$ cat src/rtl/cache_arbiter.sv
// Cacheline arbiter: one LLC adaptor port shared by I-cache (read) and D-cache (read/write).
// Latency: request sampled in IDLE at t -> adaptor strobe at t+1; adaptor resp forwarded same cycle.
// Backpressure: caches hold requests until their resp; the loser waits, round-robin on ties.
//
// Ports:
//   clk, reset_n            : clock, asynchronous active-low reset
//   i_address_i/i_read_i    : I-cache line request; i_line_o/i_resp_o return the line
//   d_address_i/d_read_i/d_write_i/d_line_i : D-cache line request and writeback data
//   d_line_o/d_resp_o       : D-cache read data and completion pulse
//   mem_*                   : adaptor port (address, read/write strobes, lines, resp)
module cache_arbiter #(
  parameter int ADDR_W = 32,
  parameter int LINE_W = 256
) (
  input  logic              clk,
  input  logic              reset_n,
  // I-cache
  input  logic [ADDR_W-1:0] i_address_i,
  input  logic              i_read_i,
  output logic [LINE_W-1:0] i_line_o,
  output logic              i_resp_o,
  // D-cache
  input  logic [ADDR_W-1:0] d_address_i,
  input  logic              d_read_i,
  input  logic              d_write_i,
  input  logic [LINE_W-1:0] d_line_i,
  output logic [LINE_W-1:0] d_line_o,
  output logic              d_resp_o,
  // Cacheline adaptor
  output logic [ADDR_W-1:0] mem_address_o,
  output logic              mem_read_o,
  output logic              mem_write_o,
  output logic [LINE_W-1:0] mem_line_o,
  input  logic [LINE_W-1:0] mem_line_i,
  input  logic              mem_resp_i
);

  typedef enum logic [2:0] {
    IDLE     = 3'd0,
    GRANT_I  = 3'd1,
    GRANT_DR = 3'd2,
    GRANT_DW = 3'd3,
    RELEASE  = 3'd4
  } state_t;

  state_t              r_state;
  logic [ADDR_W-1:0]   r_addr;       // latched grant address; zero outside grants
  logic                r_last_d;     // 1 = D-cache was served last
  logic                r_mem_read;
  logic                r_mem_write;

  logic w_req_i;
  logic w_req_d;
  logic w_pick_d;
  logic w_grant_i;
  logic w_grant_d;

  assign w_req_i   = i_read_i;
  assign w_req_d   = d_read_i | d_write_i;
  // D wins when it is alone, or on a tie when I was served last.
  assign w_pick_d  = w_req_d & (~w_req_i | ~r_last_d);
  assign w_grant_i = (r_state == GRANT_I);
  assign w_grant_d = (r_state == GRANT_DR) | (r_state == GRANT_DW);

  always_ff @(posedge clk or negedge reset_n) begin
    if (!reset_n) begin
      r_state     <= IDLE;
      r_addr      <= '0;
      r_last_d    <= 1'b1;
      r_mem_read  <= 1'b0;
      r_mem_write <= 1'b0;
    end else begin
      case (r_state)
        IDLE: begin
          if (w_req_i || w_req_d) begin
            r_last_d <= w_pick_d;
            if (w_pick_d) begin
              r_addr <= d_address_i;
              // Read+write together is illegal; write wins so only one strobe is ever raised.
              if (d_write_i) begin
                r_state     <= GRANT_DW;
                r_mem_write <= 1'b1;
              end else begin
                r_state    <= GRANT_DR;
                r_mem_read <= 1'b1;
              end
            end else begin
              r_addr     <= i_address_i;
              r_state    <= GRANT_I;
              r_mem_read <= 1'b1;
            end
          end
        end
        GRANT_I, GRANT_DR, GRANT_DW: begin
          // Strobes and address are held from registers only, so a requester
          // changing its inputs mid-transaction cannot disturb the adaptor.
          if (mem_resp_i) begin
            r_state     <= RELEASE;
            r_addr      <= '0;
            r_mem_read  <= 1'b0;
            r_mem_write <= 1'b0;
          end
        end
        RELEASE: begin
          // One dead cycle lets requesters drop their request and the adaptor idle.
          r_state <= IDLE;
        end
        default: begin
          r_state     <= IDLE;
          r_addr      <= '0;
          r_mem_read  <= 1'b0;
          r_mem_write <= 1'b0;
        end
      endcase
    end
  end

  assign mem_address_o = r_addr;
  assign mem_read_o    = r_mem_read;
  assign mem_write_o   = r_mem_write;
  assign mem_line_o    = d_line_i;

  // Response is routed combinationally to the current owner only; resp in
  // IDLE/RELEASE is dropped.
  assign i_resp_o = mem_resp_i & w_grant_i;
  assign d_resp_o = mem_resp_i & w_grant_d;
  assign i_line_o = mem_line_i;
  assign d_line_o = mem_line_i;

endmodule

$ cat config.mk
export PLATFORM = ihp-sg13g2
export DESIGN_NAME = cache_arbiter
export DESIGN_NICKNAME = d
export VERILOG_FILES = /design/src/rtl/cache_arbiter.sv
export SDC_FILE = /design/constraint.sdc
export NUM_CORES = 1
export LEC_CHECK = 0
export BUFFER_PORTS_ARGS = -buffer_cell sg13g2_buf_2
export CAP_MARGIN = 15
export CORE_AREA = 20 20 458 461
export CTS_CLUSTER_DIAMETER = 50
export DETAILED_ROUTE_END_ITERATION = 16
export DIE_AREA = 0 0 478 481
export SLEW_MARGIN = 20
export SYNTH_ARGS = -nofsm -noshare
export SYNTH_HDL_FRONTEND = slang
export SYNTH_SLANG_ARGS = --single-unit
export TNS_END_PERCENT = 5
$ cat constraint.sdc
create_clock -name clk -period 1 [get_ports clk]
set_input_delay 0.1 -clock clk [delete_from_list [all_inputs] [get_ports clk]]
set_output_delay 0.1 -clock clk [all_outputs]
set_load 0.005 [all_outputs]
==> impl_metrics.ini, run 1 <==
[power_and_ir_drop]
p_int_mw = 6.21
p_clk_frac = 0.228
p_seq_frac = 0.396
finalPower_mw = 8.14
power_frac_comb = 0.376
p_per_area_mw_per_mm2 = 1480
switching_share = 0.235
ir_drop_uv = 7830
leakage_nw = 11500
p_sw_mw = 1.92

[global_routing]
track_usage = 0.0978
antenna_found_initial = 0
grt_max_degree = 9
grt_pass1_vias = 3401
overflow = 0
grt_pass1_wl_um = 191000

[die]
initial_core_util = 0.0495
coreArea_mm2 = 0.190
die_x_um = 478
die-area_mm2 = 0.230
std_cell_rows = 115
io_pins = 1386
die_y_um = 481
num_tap_cells = 0

[setup_path]
cpMostUsedCell = mux2_1
crit_chain = nand2b_2 > nor2b_2 > buf_8 > buf_2 > mux2_1 > mux2_1
rr_worst_depth = 6
cp_data_arrival_time_ns = 1.06
crit_path_start = r_last_d$_DFFE_PN1P_
rr_endpoint = mem_address_o[3]$_DFFE_PN0P_
rr_startpoint = r_last_d$_DFFE_PN1P_
cp.required_ns = 1.04
endpoint_kind = register
r2r_setup_slack_ns = -0.02
max_stage_delay_ns = 0.17
cp.buffers_inverters = 2
cp_top_family = multiplexers
critPathSlowestCell = dfrbpq_1
crit_cells = 6
crit_fanout = 7
cp-endpoint = mem_address_o[3]$_DFFE_PN0P_
timing_worst_setup_path_type = register to register
critPathLaunchType = register

[drt]
routed_wirelength_um = 180000
first_iter_violations = 268
ant_nets = 0
first_pass_iters = 4
drc = 0
vias_per_cell = 10.3
via_count = 3272
post_drt_wl_per_cell_um = 569

[timing]
hold_violations = 0
whs_ns = 0.152
grt_setup_unrepaired = true
setup_violations = 4
post-route-period-util = 1.02
max_slew_margin = 0.903
clock_skew_ns = 0.00440
slew_violations = 0
setup_tns_ns = -0.0492
finalCriticalPeriod_ns = 1.02
tightestPinTransition_ns = 0.243
setup_slack_ns = -0.0204
fmax_mhz = 980
drv_fanout = 0

[layout]
finish.instance_area_mm2 = 0.00550
nets = 899
fillers = 14800
layout-drive-gt1-share = 0.457
syn2layout_area_growth_pct = -41.6
fin_cells = 317
n_antenna_cell = 0
final_util = 0.0289

[cts]
cts_sinks = 38
worstSkewPairLatency_ns = 0.16
cts_buffer_depth = 2
cts_root_buf = buf_16
h-tree-depth = 3
clkTransAtPathRegs_ns = 0.02
cts_tree = built
cts_made_buffers = 9
hold_buffers = 0

[placed_design]
postPlaceCellArea_mm2 = 0.00500
dp_cells = 304
gp_congestion = 0.618
portBuffers = 105
place.detailed.hpwl_um = 172000
pre_cts_ws_ns = -0.0211

[run_status]
violations = setup timing
outcome = finished, violations left

[yosys]
syn_area_per_cell_um2 = 10.0
syn-instance-count = 942
synthSimpleGateAreaFrac = 0.0483
synth.distinct_cells = 21
synthXorXnorAreaFrac = 0
synth.net_count = 1524
synthFlopType = dfrbpq_1
seq_area_frac_synth = 0.198
muxShareOfSynthArea = 0.124
syn_area_mm2 = 0.00942
synth_compound_gate_area_share = 0.00808
synth-seq-cells = 38
synth_comb_area_leader = buffers and inverters
synth_warnings = 1

[worst_hold_path]
hold_path.class = input port to register

[flow_run]
cap_violations = 0
## cell usage after synthesis, types with 2 or more instances
| library cell | instances | area (µm²) |
|---|---|---|
| buf_1 | 771 | 5600 |
| dfrbpq_1 | 38 | 1860 |
| nand2_1 | 3 | 21.8 |
| a21oi_1 | 3 | 27.2 |
| nor3_1 | 2 | 18.1 |
| mux2_1 | 60 | 1090 |
| inv_1 | 4 | 21.8 |
| nor2_1 | 7 | 50.8 |
| a22oi_1 | 2 | 21.7 |
| buf_8 | 4 | 94.3 |
| nor2b_1 | 33 | 299 |
| buf_16 | 3 | 136 |
| mux2_2 | 4 | 79.8 |
## worst min-delay path, cell delays in order
cell and delay, ns:
buf_2 0.07, nand2_1 0.06, nor2_1 0.05
## cell type report
class,instances,area (µm²),share of cell area
timing repair buffer,143,1490,0.270
clock buffer,9,408,0.0742
sequential,38,1860,0.339
multi-input combinational,121,1710,0.311
clock inverter,2,10.9,0.00198
inverter,4,21.8,0.00396
## metal layers
metal / global-route usage / vias up / routed length [µm]
Metal4: 0.0294 / 62 / 11900
Metal3: 0.185 / 327 / 95000
Metal1: - / 920 / -
Metal2: 0.169 / 1963 / 70000
Metal5: 0.00729 / - / 3610
## layout by cell type (no fill, tap or decap), types with 3 or more instances in the layout
cell      instances
buf_2           112
mux2_1           60
dfrbpq_1         38
nor2b_1          32
buf_1            17
buf_16           11
buf_8             9
nor2_1            7
inv_1             6
mux2_2            4
nand2_1           3
a21oi_1           3
buf_4             3
## state kept, by name, indices dropped and copies added, names as in the netlist
| register | cells |
|---|---|
| mem_address_o | 32 |
| r_state | 3 |
| mem_read_o | 1 |
| r_last_d | 1 |
| mem_write_o | 1 |
## what timing repair did
action | 4_1_cts | 5_1_grt
setup buffers | 2 | 0
pin swaps | 0 | 0
gates resized for setup | 3 | 6
setup endpoints to repair | 17 | 32
endpoints found under the hold margin | 0 | 0
## how the worst min path moves through the flow
stage | startpoint | endpoint | slack [ns] | depth (start not counted)
after floorplan | reset_n | mem_address_o[0]$_DFFE_PN0P_ | 0.20 | 0
after global placement | d_line_i[248] | mem_line_o[248] | 0.20 | 0
after detailed placement | d_line_i[248] | mem_line_o[248] | 0.20 | 0
after CTS | mem_resp_i | r_state[2]$_DFFE_PN0P_ | 0.15 | 3
after global routing | mem_resp_i | r_state[2]$_DFFE_PN0P_ | 0.17 | 3
final | mem_resp_i | r_state[2]$_DFFE_PN0P_ | 0.15 | 3
## kinds of logic (layout without fill, tap and decap cells)
kind of cell | after synthesis | after routing
AO/OA/AOI/OAI | 7 | 7
AND/OR/NAND/NOR | 50 | 50
multiplexers | 64 | 64
buffers and inverters | 783 | 158
flip-flops | 38 | 38
## power groups by stage
| stage | sequential [mW] | clock, mW | combinational, mW |
|---|---|---|---|
| after floorplan | 3.21 | 0 | 2.58 |
| after global placement | 3.21 | 0 | 2.92 |
| after detailed placement | 3.22 | 0 | 2.95 |
| after CTS | 3.21 | 1.85 | 3.01 |
| after global routing | 3.25 | 1.91 | 3.25 |
| final | 3.22 | 1.86 | 3.06 |
No activity file was read; power rests on OpenSTA's default activity.
==> inputs of run 2 (changes only) <==
--- a/config.mk
+++ b/config.mk
@@ -5,7 +5,7 @@
 export SDC_FILE = /design/constraint.sdc
 export NUM_CORES = 1
 export LEC_CHECK = 0
-export BUFFER_PORTS_ARGS = -buffer_cell sg13g2_buf_2
+export BUFFER_PORTS_ARGS = -buffer_cell sg13g2_buf_4
 export CAP_MARGIN = 15
 export CORE_AREA = 20 20 458 461
 export CTS_CLUSTER_DIAMETER = 50
==> constraint.sdc (replaced) <==
create_clock -name clk -period 1 [get_ports clk]
set_input_delay 0.1 -clock clk [delete_from_list [all_inputs] [get_ports clk]]
set_output_delay 0.1 -clock clk [all_outputs]
set_load 0.01 [all_outputs]
==> run 2 against run 1 <==
  * The run now ends clean
  * Die area did not move
  * Non-clock buffer count shrank 5
  * Design area increased by 9.3%
  * Clock power is essentially flat
  * Sequential share of layout area fell by 2.9 points
  * Critical path depth stayed put
  * Routed wire length is essentially flat
  * Largest power group is now combinational logic
==> impl_metrics.ini, run 2 (same netlist as run 1, synthesis figures left out) <==
[global_routing]
gr-usage-metal3 = 0.186
grt_pass1_wl_um = 191000
grt_max_degree = 9
use_metal2 = 0.169
antenna_found_initial = 0
overflow = 0
grt_pass1_vias = 3397
grt_util_metal4 = 0.0288
track_usage = 0.0978
top_usage_layer = Metal3

[timing]
hold_violations = 0
setup_tns_ns = 0
fmax_mhz = 1010
slew_violations = 0
tightestPinTransition_ns = 0.252
post-route-period-util = 0.990
drv_fanout = 0
clock_skew_ns = 0.00316
finalCriticalPeriod_ns = 0.990
grt_setup_unrepaired = true
max_slew_margin = 0.900
setup_violations = 0

[setup_path]
crit_fanout = 8
critPathLaunchType = register
cp_data_arrival_time_ns = 1.03
timing_worst_setup_path_type = register to register
cp.required_ns = 1.04
endpoint_kind = register

[power_and_ir_drop]
finalPower_mw = 8.60
p_per_area_mw_per_mm2 = 1430
ir_drop_uv = 5340
leakage_nw = 11500

[layout]
layout_common_cells = 108 x buf_4, 60 x mux2_1, 38 x dfrbpq_1, 33 x nor2b_1, 13 x buf_1
multi_input_area_mm2 = 0.00171
layout-drive-gt1-share = 0.462
syn2layout_area_growth_pct = -36.2
layout_commonest_cell = buf_4
regArea_mm2 = 0.00186
fillers = 14800
largest_register_ffs = 32
nets = 894
n_antenna_cell = 0

[drt]
first_pass_iters = 4
routed_wirelength_um = 180000
wl_metal2_um = 70100
post_drt_wl_per_cell_um = 578
ant_nets = 0
first_iter_violations = 184
via_count = 3196
wl_metal4_um = 11600
wl_metal3_um = 95200
vias_per_cell = 10.2
drc = 0

[cts]
worstSkewPairLatency_ns = 0.16
cts_made_buffers = 9
cts_tree = built
cts_sinks = 38
cts_buffer_depth = 2
cts_root_buf = buf_16
h-tree-depth = 3
clkTransAtPathRegs_ns = 0.02

[die]
initial_core_util = 0.0495
die_y_um = 481
io_pins = 1386
std_cell_rows = 115
die_x_um = 478
num_tap_cells = 0
coreArea_mm2 = 0.190
die-area_mm2 = 0.230

[placed_design]
gp_congestion = 0.617
place.detailed.hpwl_um = 172000
portBuffers = 105

[worst_hold_path]
hold_path.class = input port to register

[run_status]
outcome = completed

[flow_run]
cap_violations = 0
-- run 2: final timing paths --
kind,from,end,depth (start not counted),slack (ns)
min in group asynchronous,reset_n,mem_read_o$_DFFE_PN0P_,1,0.17
hold reg to reg,mem_read_o$_DFFE_PN0P_,mem_read_o$_DFFE_PN0P_,2,0.33
hold / removal,d_write_i,mem_write_o$_DFFE_PN0P_,3,0.15
setup / recovery,r_last_d$_DFFE_PN1P_,mem_address_o[27]$_DFFE_PN0P_,6,0.01
max in group asynchronous,reset_n,mem_address_o[2]$_DFFE_PN0P_,2,0.51
setup reg to reg,r_last_d$_DFFE_PN1P_,mem_address_o[27]$_DFFE_PN0P_,6,0.01
-- run 2: what timing repair did --
item | CTS | global route
resized for setup | 1 | 6
hold buffers | 0 | 0
endpoints found under the setup margin | 1 | 31
setup buffers | 0 | 3
-- run 2: layer usage --
layer / vias up / share of wire
Metal4: 64 / 0.064
Metal1: 905 / -
Metal2: 1895 / 0.39
Metal5: - / 0.019
Metal3: 332 / 0.53
-- run 2: metrics by stage --
stage / cells / hold slack (ns) / setup slack (ns) / utilization / area, µm²
2_1_floorplan: 942 / 0.197 / 0.0713 / - / 9420
3_3_place_gp: 298 / 0.200 / 0.0321 / 0.0291 / 5530
3_5_place_dp: 298 / 0.200 / 0.0276 / 0.0291 / 5530
4_1_cts: 309 / 0.150 / 0.0118 / 0.0313 / 5960
5_1_grt: 312 / 0.165 / -0.0345 / 0.0316 / 6010
6_report: 312 / 0.151 / 0.00992 / 0.0316 / 6010
-- run 2: area by class of cell --
| cell class | instances | share of cell area |
|---|---|---|
| Sequential cell | 38 | 0.310 |
| Multi-Input combinational cell | 121 | 0.285 |
| Clock buffer | 9 | 0.0679 |
| Timing Repair Buffer | 138 | 0.332 |
| Inverter | 4 | 0.00362 |
| Clock inverter | 2 | 0.00181 |
-- run 2: power by group --
group	total, mW	switching (mW)	internal (mW)
logic	3.47	1.25	2.22
clock network	1.86	0.533	1.31
registers	3.27	0.257	3.01
-- run 2: worst max-delay path, cell delays in order, from the launching register on --
cell and delay [ns]:
dfrbpq_1 0.17, nand2b_2 0.09, nor2b_2 0.11, buf_8 0.10, buf_1 0.10, mux2_1 0.17, mux2_1 0.12
